===== src/rtl/uart_echo_fifo.sv =====
// uart_echo_fifo
// Receives characters from a UART receiver (one per rising edge of RX_STATUS),
// applies a MODE-selected transform at enqueue time, buffers them in a small
// circular FIFO and re-issues them to a UART transmitter as one-cycle TX_EN
// strobes whenever the transmitter reports idle.
//
// Optional feature: define UART_ECHO_OVF_CNT_EN to add the OVF_CNT output, an
// 8-bit saturating count of dropped characters.  Without the macro the port
// and its counter are absent and everything else behaves identically.
module uart_echo_fifo #(
    parameter int DATA_W = 8,
    parameter int DEPTH  = 4
) (
    input  logic                     sysclk,
    input  logic                     reset_n,
    input  logic                     RX_STATUS,
    input  logic [DATA_W-1:0]        RX_DATA,
    input  logic                     TX_STATUS,
    input  logic [1:0]               MODE,
    input  logic                     CLR_OVF,
    output logic [DATA_W-1:0]        TX_DATA,
    output logic                     TX_EN,
    output logic [$clog2(DEPTH):0]   FIFO_COUNT,
    output logic                     OVERFLOW
`ifdef UART_ECHO_OVF_CNT_EN
    ,
    output logic [7:0]               OVF_CNT
`endif
);

    // Pointer width; DEPTH is a power of two so pointers wrap naturally.
    localparam int AW = (DEPTH > 1) ? $clog2(DEPTH) : 1;
    // Occupancy width; one extra bit so that "full" (== DEPTH) is representable.
    localparam int CW = $clog2(DEPTH) + 1;
    localparam logic [CW-1:0] FULL_COUNT = CW'(DEPTH);

    // ------------------------------------------------------------------
    // State
    // ------------------------------------------------------------------
    logic                 rx_q_reg;
    logic [AW-1:0]        wr_ptr_reg;
    logic [AW-1:0]        wr_ptr_next;
    logic [AW-1:0]        rd_ptr_reg;
    logic [AW-1:0]        rd_ptr_next;
    logic [CW-1:0]        count_reg;
    logic [CW-1:0]        count_next;
    logic [DATA_W-1:0]    tx_data_reg;
    logic [DATA_W-1:0]    tx_data_next;
    logic                 tx_en_reg;
    logic                 tx_en_next;
    logic                 overflow_reg;
    logic                 overflow_next;

    // Character storage; no reset needed since occupancy gates every read.
    logic [DATA_W-1:0]    mem [DEPTH];

    // ------------------------------------------------------------------
    // Control decode
    // ------------------------------------------------------------------
    logic                 push;
    logic                 pop;
    logic                 full;
    logic                 empty;
    logic                 wr_en;
    logic                 drop;

    // A new character is announced by a rising edge of the receiver's valid level.
    assign push  = RX_STATUS & ~rx_q_reg;
    assign full  = (count_reg == FULL_COUNT);
    assign empty = (count_reg == '0);
    // Never pop while the previous strobe is still high: guarantees a two-cycle
    // minimum spacing between TX_EN pulses.
    assign pop   = ~empty & TX_STATUS & ~tx_en_reg;
    // When full, a write is only safe if the head leaves in the same cycle.
    assign wr_en = push & (~full | pop);
    assign drop  = push & full & ~pop;

    // ------------------------------------------------------------------
    // Character transform, applied at enqueue time so later MODE changes do
    // not affect characters already queued.
    // ------------------------------------------------------------------
    logic [DATA_W-1:0]    rx_rev;
    logic [DATA_W-1:0]    xform_data;

    genvar gi;
    generate
        for (gi = 0; gi < DATA_W; gi++) begin : g_rev
            assign rx_rev[gi] = RX_DATA[DATA_W-1-gi];
        end
    endgenerate

    // Select the stored character according to MODE.
    always_comb begin
        xform_data = RX_DATA;
        case (MODE)
            2'd0:    xform_data = RX_DATA;
            2'd1:    xform_data = RX_DATA[DATA_W-1] ? ~RX_DATA : RX_DATA;
            2'd2:    xform_data = ~RX_DATA;
            2'd3:    xform_data = rx_rev;
            default: xform_data = RX_DATA;
        endcase
    end

    // ------------------------------------------------------------------
    // Next-state logic
    // ------------------------------------------------------------------

    // Pointer, occupancy and transmit-register updates.
    always_comb begin
        wr_ptr_next  = wr_ptr_reg;
        rd_ptr_next  = rd_ptr_reg;
        count_next   = count_reg;
        tx_data_next = tx_data_reg;
        tx_en_next   = 1'b0;

        if (wr_en) begin
            wr_ptr_next = wr_ptr_reg + AW'(1);
        end

        if (pop) begin
            rd_ptr_next  = rd_ptr_reg + AW'(1);
            tx_data_next = mem[rd_ptr_reg];
            tx_en_next   = 1'b1;
        end

        case ({wr_en, pop})
            2'b10:   count_next = count_reg + CW'(1);
            2'b01:   count_next = count_reg - CW'(1);
            default: count_next = count_reg;
        endcase
    end

    // Sticky overflow: a drop sets it and wins over a simultaneous clear.
    always_comb begin
        overflow_next = overflow_reg;
        if (drop) begin
            overflow_next = 1'b1;
        end else if (CLR_OVF) begin
            overflow_next = 1'b0;
        end
    end

    // ------------------------------------------------------------------
    // Registers
    // ------------------------------------------------------------------

    // Control and output registers with asynchronous active-low reset.
    always_ff @(posedge sysclk or negedge reset_n) begin
        if (!reset_n) begin
            rx_q_reg     <= 1'b0;
            wr_ptr_reg   <= '0;
            rd_ptr_reg   <= '0;
            count_reg    <= '0;
            tx_data_reg  <= '0;
            tx_en_reg    <= 1'b0;
            overflow_reg <= 1'b0;
        end else begin
            rx_q_reg     <= RX_STATUS;
            wr_ptr_reg   <= wr_ptr_next;
            rd_ptr_reg   <= rd_ptr_next;
            count_reg    <= count_next;
            tx_data_reg  <= tx_data_next;
            tx_en_reg    <= tx_en_next;
            overflow_reg <= overflow_next;
        end
    end

    // FIFO storage write; when full with a coincident pop the write lands in
    // the slot being read this same edge, which sees the old contents.
    always_ff @(posedge sysclk) begin
        if (wr_en) begin
            mem[wr_ptr_reg] <= xform_data;
        end
    end

`ifdef UART_ECHO_OVF_CNT_EN
    logic [7:0] ovf_cnt_reg;
    logic [7:0] ovf_cnt_next;

    // Saturating drop counter; an increment coinciding with a clear restarts at 1.
    always_comb begin
        ovf_cnt_next = ovf_cnt_reg;
        if (drop) begin
            if (CLR_OVF) begin
                ovf_cnt_next = 8'd1;
            end else if (ovf_cnt_reg != 8'hFF) begin
                ovf_cnt_next = ovf_cnt_reg + 8'd1;
            end
        end else if (CLR_OVF) begin
            ovf_cnt_next = 8'd0;
        end
    end

    // Drop counter register.
    always_ff @(posedge sysclk or negedge reset_n) begin
        if (!reset_n) begin
            ovf_cnt_reg <= 8'd0;
        end else begin
            ovf_cnt_reg <= ovf_cnt_next;
        end
    end

    assign OVF_CNT = ovf_cnt_reg;
`endif

    // ------------------------------------------------------------------
    // Outputs
    // ------------------------------------------------------------------
    assign TX_DATA    = tx_data_reg;
    assign TX_EN      = tx_en_reg;
    assign FIFO_COUNT = count_reg;
    assign OVERFLOW   = overflow_reg;

endmodule


===== config.mk =====
export PLATFORM = asap7
export DESIGN_NAME = uart_echo_fifo
export DESIGN_NICKNAME = d
export VERILOG_FILES = /design/src/rtl/uart_echo_fifo.sv
export SDC_FILE = /design/constraint.sdc
export NUM_CORES = 1
export LEC_CHECK = 0
export BUFFER_PORTS_ARGS = -buffer_cell BUFx2_ASAP7_75t_R
export CORE_MARGIN = 1.2
export CORE_UTILIZATION = 40
export CORNER = BC
export CTS_BUF_LIST = BUFx8_ASAP7_75t_R
export CTS_CLUSTER_DIAMETER = 30
export DETAILED_ROUTE_END_ITERATION = 6
export SYNTH_ARGS = -nofsm -noshare
export SYNTH_HDL_FRONTEND = slang
export SYNTH_SLANG_ARGS = --single-unit

===== constraint.sdc =====
# times in ps, capacitances in fF
create_clock -name sysclk -period 290 [get_ports sysclk]
set_input_delay 58 -clock sysclk [delete_from_list [all_inputs] [get_ports sysclk]]
set_output_delay 58 -clock sysclk [all_outputs]
set_load 0.5 [all_outputs]

## Yosys cells after proc, flatten, opt, wreduce, memory -nomap -nowiden

Memories as Yosys holds them, arrays and structs flattened. A register that Yosys moved wholly into a read port is not among the register bits.
Cells that the tools add are included.

- $add $sub $neg: 4
- Equal/unequal tests: 6
- Muxes and demuxes: 8
- Bitwise logic cells: 13
- Reduce and logical (&&, ||, !) cells: 5

Operators with widths:

| cell | count |
|---|---|
| 8-bit one-hot mux with 4 select lines | 1 |
| 8-bit 2-to-1 mux | 1 |
| 8-bit NOT | 1 |
| 1-bit AND | 6 |
| 2-bit equality test (second input constant) | 3 |
| 3-bit one-hot mux with 2 select lines | 1 |
| 1-bit 2-to-1 mux | 5 |
| 1-bit NOT | 5 |
| 2-bit by 1-bit adder with 2-bit output (second input constant) | 2 |
| 2-bit by 1-bit equality test with 1-bit output (second input constant) | 2 |
| 2-bit nonzero test | 2 |
| 3-bit by 1-bit adder with 3-bit output (second input constant) | 1 |
| 3-bit equality test (second input constant) | 1 |
| 3-bit zero test | 1 |
| 3-bit by 1-bit subtractor with 3-bit output (second input constant) | 1 |
| 2-bit zero test | 1 |
| 1-bit zero test | 1 |
| 1-bit bitwise OR | 1 |

- Register bits after elaboration: 10
- RAM bits: 32
- Input port bits: 15
- Output and inout bits: 13
- Word-level logic and storage cells: 43
- Memories kept: 1

Memories:

| name | words | bits a word | read ports | clocked after Yosys merged registers in | write ports | RTL line | RTL |
|---|---|---|---|---|---|---|---|
| mem | 4 | 8 | 1 | 1 | 1 | 55 | `logic [DATA_W-1:0] mem [DEPTH];` |

## Logic depth before layout (Yosys ltp)

Gate-level depths: netlist of the first run.

- Depth in word-level cells: 8
- Depth in mapped cells: 6
- Depth with buffers taken out: 4

## Least setup slack after synthesis of the first run

Ideal clock, no wire load.

- Path type: input to register
- From: input MODE[1]
- To: memory mem[3][4]
- Setup time: 15.1 ps
- Arrival time: 155.9 ps
- Required time: 274.9 ps
- Path slack: 119.0 ps
- Stages: 6
- Buffers on the path: 2
- Cell sequence: BUFx6f -> BUFx6f -> XNOR2x1 -> NAND2x1 -> AND4x1 -> OA21x2

- Longest elaborated chain between the ends: 2
- Elaborated cells on any way between the ends: 5
- Classes of those cells: eq/ne: 3; mux: 1; reduce/logical: 1

Ends and longest elaborated chain:

| what | RTL line | RTL |
|---|---|---|
| from (decl) | 19 | `input logic [1:0] MODE,` |
| 2-bit equality test (tied with other cells) | 95 | `case (MODE)` |
| 8-bit one-hot mux with 4 select lines (*) | 95 |  |
| to (decl) | 55 |  |

Every way passes the cells marked *; elsewhere a longest branch is shown, timed or not.

## Final worst setup path of the first run

- From: register count_reg[0] (netlist: FIFO_COUNT[0])
- To: register count_reg[0] (netlist: FIFO_COUNT[0])

- Longest elaborated chain between the ends: 8
- Elaborated cells on any way between the ends: 14
- Classes of those cells: add/sub: 2; eq/ne: 3; mux: 1; bitwise: 6; reduce/logical: 2

Ends and longest elaborated chain:

| what | RTL line | RTL |
|---|---|---|
| from (decl) | 45 | `logic [CW-1:0] count_reg;` |
| from (signal assigned) | 161 | `count_reg <= count_next;` |
| 3-bit zero test | 70 | `assign empty = (count_reg == '0);` |
| 1-bit NOT | 73 | `assign pop = ~empty & TX_STATUS & ~tx_en_reg;` |
| 1-bit AND (2 in series) | 73 |  |
| 1-bit bitwise OR | 75 | `assign wr_en = push & (~full \| pop);` |
| 1-bit AND | 75 |  |
| 2-bit by 1-bit equality test with 1-bit output / 2-bit equality test (equally long branches) | 126 | `case ({wr_en, pop})` |
| 3-bit one-hot mux with 2 select lines / 2-bit nonzero test (equally long branches) | -- |  |

Parallel ways exist; a longest one is shown, timed or not.
A chain may end at the register's enable or synchronous reset.

==> impl_metrics.csv, run 1 <==
group,metric,value,unit
cts,cts-root-buf,"BUFx8",
final_layout,fin_area,44.7,µm²
drt,num_vias,2596,
final_layout,largest_register_ffs,32,
worst_setup_path,cp-start-kind,"flip-flop",
floorplan,initial_core_util,41.6,%
drt,routed_wl,668,µm
cts,htreeDepth,2,
floorplan,fp-row-count,36,
global_route,grt_max_degree,25,
floorplan,ios,28,
drt,drcViolationCount,0,
worst_setup_path,worstReg2RegStart,"FIFO_COUNT[0]",
sta,slew_violations,0,
place,gp_congestion,0.565,
drt,ant_nets,0,
worst_setup_path,cp_max_fo,19,
power,p_sw,0.464,mW
drt,vias_per_cell,6.15,
power,pwr-share-seq,42.7,%
cts,clk_pin_slew,14,ps
power,ir_worst_vdd,7650,µV
power,finalPower,1.41,mW
final_layout,fin_cells,422,
worst_hold_path,hold_depth,1,
drt,post_drt_wl_per_cell,1.58,µm
power,p_sw_share,32.8,%
synth,yosysUniqueCellTypes,32,
floorplan,design.die.area,155,µm²
power,powerDensity,31600,nW/µm²
synth,syn-cell-area,40.4,µm²
sta,setup_viol_count_final,0,
sta,rsz0062_at_grt,"no",
worst_setup_path,r2r_cells,5,
cts,clk_latency,37,ps
worst_hold_path,holdPathEnd,"rx_q_reg",
sta,worst_pin_slew,132,ps
synth,synth_seq_area_share,40.0,%
place,pre_cts_ws,68.6,ps
global_route,grt_pass1_wl,1120,µm
cts,cts.sinks,50,
place,io_buffers,27,
run,maxCapViolations,0,
sta,finalSetupTns,0,ps
cts,numCtsBuffers,5,
drt,wl_m4,39,µm
worst_hold_path,min_path_type,"in2reg",
sta,skew,2.11,ps
power,clockPowerShare,12.8,%
sta,fin_crit,201,ps
final_layout,nets,364,
sta,timing.final.crit_share,69.2,%
floorplan,die-height,12.5,µm
cts,cts_tree,"built",
drt,dr.pass1.iters,2,
sta,slew_headroom,58.9,%
worst_setup_path,required,315,ps
power,combPwrFrac,44.5,%
cts,ctsResizeCount,0,
final_layout,syn2layout_area_growth,10.6,%
global_route,grt_pass1_vias,2421,
synth,synth_async_sr_flop_share,36.0,%
sta,final_hold_viol_count,0,
worst_setup_path,crit_type,"reg2reg",
final_layout,mostFrequentLayoutCells,"INVx1 (53), DFFHQNx1 (32), OA21x2 (30), BUFx2 (27), AO21x1 (26)",
drt,m3_length,299,µm
drt,wl_m2,312,µm
synth,synthCells,314,
synth,synth_warnings,1,
power,leakagePower,24.6,nW
final_layout,final_common_cell,"INVx1",
place,placed_cells_incl_taps,414,
power,internal-power,0.951,mW
worst_setup_path,r2r_end,"FIFO_COUNT[0]",
sta,fmax,4980,MHz
cts,ctsLongestPathBuffers,2,
worst_hold_path,min_from,"RX_STATUS",
floorplan,dieWidth,12.5,µm
drt,drt_iter0_drc,48,
worst_setup_path,cp.arrival,226,ps
global_route,globalRoute.totalOverflow,0,
final_layout,diodes,0,
worst_setup_path,rrSetupSlack,89,ps
cts,hold_buffers,0,
floorplan,core_area,97.1,µm²
global_route,grt_usage,5.55,%
cts,post-cts-setup-buffers,0,
synth,synth_flop_cell,"DFFHQNx1",
worst_setup_path,crit_path_end_kind,"flip-flop",
final_layout,finish.utilization,46.1,%
final_layout,drive_above_1_share,32.9,%
run_status,status,"finished clean",
place,placed_area,43.6,µm²
sta,hold_ws,22.6,ps
sta,layout_setup_ws,89.3,ps
place,hpwl,501,µm
synth,avgSynthCellArea,0.129,µm²
synth,synth-seq-cells,50,
final_layout,top_register,"mem",
cell families (layout without fill, tap and decap cells):
| kind of cell | Yosys count | after routing | share of synthesized area (%) |
|---|---|---|---|
| other | 1 | 18 | 0.108 |
| xor gates and xnor gates | 12 | 12 | 4.87 |
| buffers and inverters | 71 | 90 | 10.5 |
| and+or+nand+nor | 90 | 90 | 21.1 |
| AOI/OAI and AO/OA | 90 | 90 | 23.4 |
| DFF | 50 | 50 | 40.0 |
cell usage after synthesis (5+ instances only):
cell type    instances  area, µm²
NOR2x1               8      0.700
AO21x1              26       2.27
OA211x2             18       2.10
AOI21x1              6      0.700
OR3x1               20       1.75
INVx1               52       2.27
AND4x1               7      0.714
BUFx6f               7       1.02
OA21x2              30       3.06
DFFHQNx1            32       9.33
XNOR2x2              7       1.12
DFFASRHQNx1         18       6.82
NAND2x1             25       2.19
AND2x2               6      0.525
BUFx2                6      0.437
AND3x1               6      0.525
AO21x2               5      0.510
OR4x1                8      0.816
critical path, cell delays in order (launching register included):
cell and delay [ps]:
DFFASRHQNx1 64, NAND2x2 21, OA31x2 46, BUFx6f 26
AO21x1 16, AO21x1 13
worst max path at each step:
| stage | slack (ps) | to | from | cells past startpoint |
|---|---|---|---|---|
| after floorplan | 119 | mem[3][4] | MODE[1] | 6 |
| after global placement | 71 | mem[3][4] | RX_STATUS | 5 |
| after detailed placement | 69 | mem[3][4] | RX_STATUS | 5 |
| after CTS | 89 | FIFO_COUNT[0] | FIFO_COUNT[0] | 5 |
| after global routing | 82 | FIFO_COUNT[0] | FIFO_COUNT[0] | 5 |
| final | 89 | FIFO_COUNT[0] | FIFO_COUNT[0] | 5 |
power by group through the flow:
stage	logic, mW	registers (mW)	clock network (mW)
finish	0.630	0.604	0.181
global route	0.663	0.614	0.193
CTS	0.633	0.606	0.185
detailed placement	0.631	0.614	0
global placement	0.628	0.614	0
floorplan	0.615	0.563	0
final cells by class:
cell class / instances / area (µm²)
fillers: 533 / 52.4
multi-input cells: 192 / 20.0
flip-flops and latches: 50 / 16.2
inverters: 53 / 2.33
repair buffers: 29 / 2.20
well taps: 72 / 2.10
clock buffers: 6 / 1.05
tie cells: 18 / 0.787
clock inverters: 2 / 0.117
metal layers:
layer  track usage, %  share of wire (%)
M2               14.0                 47
M3               10.0                 45
M4               1.52                5.8
M5               1.62                2.5
M6                  0                  0
M7                  0                  0
Power figures use the tool's default switching activity.
==> inputs of run 2 (changes only) <==
==> constraint.sdc (replaced) <==
# times in ps, capacitances in fF
create_clock -name sysclk -period 200 [get_ports sysclk]
set_input_delay 40 -clock sysclk [delete_from_list [all_inputs] [get_ports sysclk]]
set_output_delay 40 -clock sysclk [all_outputs]
set_load 0.5 [all_outputs]
==> run 2 against run 1 <==
  * Design area increased by 1.4%
  * Total power increased by 44%
  * Global-route usage increased by 0.092 points
  * Clock power increased by 30%
  * Count of clock-buffer cells in the layout decreased by 1
  * Sequential share of layout area decreased by 0.50 points
  * Clock skew increased by 0.59 ps
  * Via count increased by 3.5%
  * Register-to-register slack got worse by 72 ps
  * Sequential cell count unchanged
  * Combinational power increased by 54%
  * Critical path type unchanged
==> impl_metrics.csv, run 2 (synthesis gave the netlist of run 1 again) <==
group,metric,value,unit
run_status,status,"finished clean",
worst_setup_path,r2r_cells,5,
worst_setup_path,crit_type,"reg2reg",
place,gp_congestion,0.579,
worst_setup_path,cp_max_fo,9,
global_route,grt_max_degree,23,
cts,clk_latency,38,ps
cts,ctsLongestPathBuffers,2,
drt,post_drt_wl_per_cell,1.55,µm
worst_setup_path,cp.arrival,206,ps
sta,slew_headroom,81.3,%
run,maxCapViolations,0,
final_layout,mostFrequentLayoutCells,"INVx1 (55), DFFHQNx1 (32), OA21x2 (30), BUFx2 (27), AO21x1 (26)",
drt,vias_per_cell,6.23,
worst_hold_path,hold_depth,1,
floorplan,ios,28,
cts,cts.sinks,50,
floorplan,fp-row-count,36,
final_layout,syn2layout_area_growth,12.2,%
place,io_buffers,27,
final_layout,diodes,0,
global_route,grt_pass1_wl,1150,µm
final_layout,final_common_cell,"INVx1",
floorplan,dieWidth,12.5,µm
cts,cts-root-buf,"BUFx8",
final_layout,fillers,543,
power,ir_worst_vdd,11600,µV
final_layout,fin_cells,431,
sta,fmax,5470,MHz
drt,drcViolationCount,0,
sta,setup_viol_count_final,0,
floorplan,design.die.area,155,µm²
place,pre_cts_ws,13.9,ps
cts,post-cts-setup-buffers,0,
worst_setup_path,cp-start-kind,"flip-flop",
worst_setup_path,crit_path_end_kind,"flip-flop",
cts,numCtsBuffers,5,
sta,finalSetupTns,0,ps
sta,timing.final.crit_share,91.5,%
global_route,globalRoute.totalOverflow,0,
place,placed_cells_incl_taps,423,
drt,num_vias,2686,
floorplan,core_area,97.1,µm²
sta,skew,2.70,ps
drt,dr.pass1.iters,4,
worst_hold_path,min_path_type,"in2reg",
final_layout,drive_above_1_share,34.0,%
cts,ctsResizeCount,0,
cts,htreeDepth,2,
floorplan,die-height,12.5,µm
sta,rsz0062_at_grt,"no",
final_layout,top_register,"mem",
cts,cts_tree,"built",
global_route,grt_pass1_vias,2471,
sta,final_hold_viol_count,0,
sta,worst_pin_slew,59.9,ps
sta,layout_setup_ws,17.0,ps
floorplan,initial_core_util,41.6,%
final_layout,largest_register_ffs,32,
final_layout,nets,373,
power,leakagePower,25.0,nW
drt,routed_wl,670,µm
sta,slew_violations,0,
final_layout,finish.utilization,46.7,%
cts,clk_pin_slew,15,ps
cts,hold_buffers,0,
global_route,grt_usage,5.64,%
place,hpwl,523,µm
drt,drt_iter0_drc,100,
worst_setup_path,required,224,ps
sta,fin_crit,183,ps
drt,ant_nets,0,
power,powerDensity,45000,nW/µm²
[run 2: where the power goes]
part | total (mW) | internal, mW | leakage, nW | switching, mW
registers | 0.835 | 0.701 | 6.84 | 0.134
logic | 0.969 | 0.549 | 17.4 | 0.420
clock network | 0.235 | 0.117 | 0.810 | 0.118
[run 2: path summary, 6_finish.rpt]
path / from / to / slack [ps]
max reg2reg: FIFO_COUNT[0] / wr_ptr_reg[1] / 17
min reg2reg: mem[0][7] / mem[0][7] / 36
max in group asynchronous: reset_n / TX_DATA[6] / 178
max: FIFO_COUNT[0] / wr_ptr_reg[1] / 17
min in group asynchronous: reset_n / OVERFLOW / 6
min: RX_STATUS / rx_q_reg / 3
[run 2: layout make-up]
class	count	area [µm²]	area share [%]
repair buffers	38	2.99	6.59
clock buffers	5	0.875	1.93
multi-input cells	192	20.0	44.1
flip-flops and latches	50	16.2	35.6
clock inverters	3	0.131	0.289
well taps	72	2.10	4.63
inverters	53	2.33	5.14
tie cells	18	0.787	1.74
[run 2: per-layer routing]
layer	vias to the layer above	GRT usage, %	wire length, µm
M7	-	0	0
M6	0	0	0
M5	2	1.84	18
M4	16	1.57	55
M3	106	10.1	297
M2	1456	14.2	299
M1	1106	-	-
[run 2: critical path: stages (launching register included)]
cell and delay [ps]:
DFFASRHQNx1 63, NAND2x2 21, OA31x2 34, BUFx3 21, AO21x1 14, AND2x2 14
[run 2: through the flow]
stage          hold slack, ps  power, mW  instance area (µm²)
2_1_floorplan            23.1       1.71                 41.2
3_3_place_gp             36.4       1.82                 44.3
3_5_place_dp             36.4       1.82                 44.3
4_1_cts                  3.61       2.05                 45.3
5_1_grt                  2.34       2.12                 45.3
6_report                 2.73       2.04                 45.3
==> inputs of run 3 (changes only) <==
--- a/config.mk
+++ b/config.mk
@@ -6,6 +6,7 @@
 export NUM_CORES = 1
 export LEC_CHECK = 0
 export BUFFER_PORTS_ARGS = -buffer_cell BUFx2_ASAP7_75t_R
+export CORE_ASPECT_RATIO = 1.2
 export CORE_MARGIN = 1.2
 export CORE_UTILIZATION = 40
 export CORNER = BC
==> run 3 against run 2 <==
  * Total power rose by 2.1%
  * Critical path type unchanged
  * Clock power increased by 11%
  * Combinational power increased by 4%
  * Critical endpoint is now rd_ptr_reg[0]
  * Critical path depth fell by 1
==> impl_metrics.csv, run 3 (synthesis gave the netlist of run 1 again) <==
group,metric,value,unit
run_status,status,"finished clean",
drt,dr.pass1.iters,4,
final_layout,largest_register_ffs,32,
cts,clk_latency,37,ps
drt,num_vias,2685,
floorplan,fp-row-count,40,
final_layout,top_register,"mem",
floorplan,core_area,98.6,µm²
global_route,grt_usage,5.73,%
sta,fin_crit,183,ps
floorplan,initial_core_util,41.0,%
drt,post_drt_wl_per_cell,1.62,µm
global_route,grt_pass1_vias,2488,
place,hpwl,519,µm
drt,drt_iter0_drc,77,
sta,setup_viol_count_final,0,
worst_setup_path,cp.arrival,207,ps
global_route,grt_max_degree,23,
drt,m3_length,349,µm
sta,slew_violations,0,
drt,drcViolationCount,0,
power,leakagePower,25.3,nW
power,powerDensity,45500,nW/µm²
worst_setup_path,cp-start-kind,"flip-flop",
power,p_sw_share,32.8,%
worst_setup_path,worstSetupEndpoint,"rd_ptr_reg[0]",
cts,cts-root-buf,"BUFx8",
sta,finalSetupTns,0,ps
global_route,globalRoute.totalOverflow,0,
power,p_sw,0.683,mW
cts,cts.sinks,50,
worst_setup_path,cp_max_fo,12,
sta,worst_pin_slew,59.1,ps
floorplan,dieWidth,11.6,µm
power,internal-power,1.40,mW
sta,rsz0062_at_grt,"no",
worst_hold_path,min_path_type,"in2reg",
cts,htreeDepth,2,
place,io_buffers,27,
cts,hold_buffers,0,
power,combPwrFrac,48.3,%
worst_setup_path,r2r_cells,4,
worst_hold_path,min_from,"RX_STATUS",
cts,ctsLongestPathBuffers,2,
drt,wl_m4,35,µm
worst_setup_path,crit_type,"reg2reg",
worst_setup_path,crit_path_end_kind,"flip-flop",
power,clockPowerShare,12.5,%
drt,vias_per_cell,6.13,
sta,skew,2.51,ps
sta,fmax,5460,MHz
worst_setup_path,worstReg2RegStart,"FIFO_COUNT[2]",
worst_setup_path,r2r_end,"rd_ptr_reg[0]",
cts,cts_tree,"built",
cts,post-cts-setup-buffers,0,
final_layout,drive_above_1_share,34.4,%
cts,numCtsBuffers,5,
cts,ctsResizeCount,0,
cts,clk_pin_slew,14,ps
final_layout,final_common_cell,"INVx1",
final_layout,ff_latch_area,16.2,µm²
final_layout,mostFrequentLayoutCells,"INVx1 (53), DFFHQNx1 (32), OA21x2 (30), BUFx2 (27), AO21x1 (26)",
sta,final_hold_viol_count,0,
floorplan,design.die.area,155,µm²
run,maxCapViolations,0,
place,gp_congestion,0.535,
floorplan,die-height,13.4,µm
final_layout,diodes,0,
final_layout,syn2layout_area_growth,13.2,%
power,pwr-share-seq,39.2,%
sta,timing.final.crit_share,91.5,%
floorplan,ios,28,
drt,ant_nets,0,
worst_setup_path,critPathLaunch,"FIFO_COUNT[2]",
power,ir_worst_vdd,10400,µV
drt,wl_m2,308,µm
power,finalPower,2.08,mW
worst_setup_path,rrSetupSlack,17,ps
global_route,grt_pass1_wl,1160,µm
worst_setup_path,required,224,ps
final_layout,fillers,543,
drt,routed_wl,710,µm
final_layout,multi_input_area,20.0,µm²
sta,slew_headroom,81.5,%
final_layout,nets,372,
==> run 3: area by class of cell <==
class / instances / share of cell area (%)
Clock inverter: 2 / 0.223
Timing Repair Buffer: 37 / 6.60
Sequential cell: 50 / 35.3
Tie cell: 18 / 1.72
Tap cell: 80 / 5.10
Inverter: 53 / 5.10
Clock buffer: 6 / 2.29
Multi-Input combinational cell: 192 / 43.7
==> run 3: power by group through the flow <==
stage / sequential [mW] / clock, mW / combinational [mW]
after floorplan: 0.817 / 0 / 0.891
after global placement: 0.830 / 0 / 1.00
after detailed placement: 0.831 / 0 / 1.01
after CTS: 0.818 / 0.264 / 1.01
after global routing: 0.828 / 0.273 / 1.06
final: 0.816 / 0.261 / 1.01
==> run 3: critical path, stage by stage (launching register included) <==
cell,delay (ps)
DFFASRHQNx1,60
NAND3x1,31
NAND2x2,24
INVx2,24
XNOR2x2,26
==> run 3: metal layers <==
layer | vias up | part of all wire, % | track usage (%)
M2 | 1501 | 43 | 12.8
M6 | 0 | 0 | 0
M5 | 0 | 2.3 | 1.59
M3 | 70 | 49 | 11.9
M1 | 1102 | - | -
M4 | 12 | 4.9 | 1.51
M7 | - | 0 | 0
==> run 3: worst min path at each step <==
stage	slack (ps)	depth (start not counted)	end
finish	3	1	rx_q_reg
global route	3	1	rx_q_reg
CTS	3	1	rx_q_reg
detailed placement	37	1	mem[3][7]
global placement	36	1	mem[3][7]
floorplan	23	0	FIFO_COUNT[0]
==> run 3: per-stage QoR <==
| stage | std cells | instance area (µm²) | setup slack, ps | util (%) | hold slack, ps |
|---|---|---|---|---|---|
| floorplan | 331 | 41.2 | 32.2 | - | 23.1 |
| global placement | 430 | 44.6 | 17.6 | 45.3 | 36.3 |
| detailed placement | 430 | 44.6 | 15.7 | 45.3 | 36.5 |
| CTS | 438 | 45.8 | 17.6 | 46.4 | 3.29 |
| global route | 438 | 45.8 | 11.5 | 46.4 | 2.86 |
| finish | 438 | 45.8 | 17.0 | 46.4 | 3.42 |
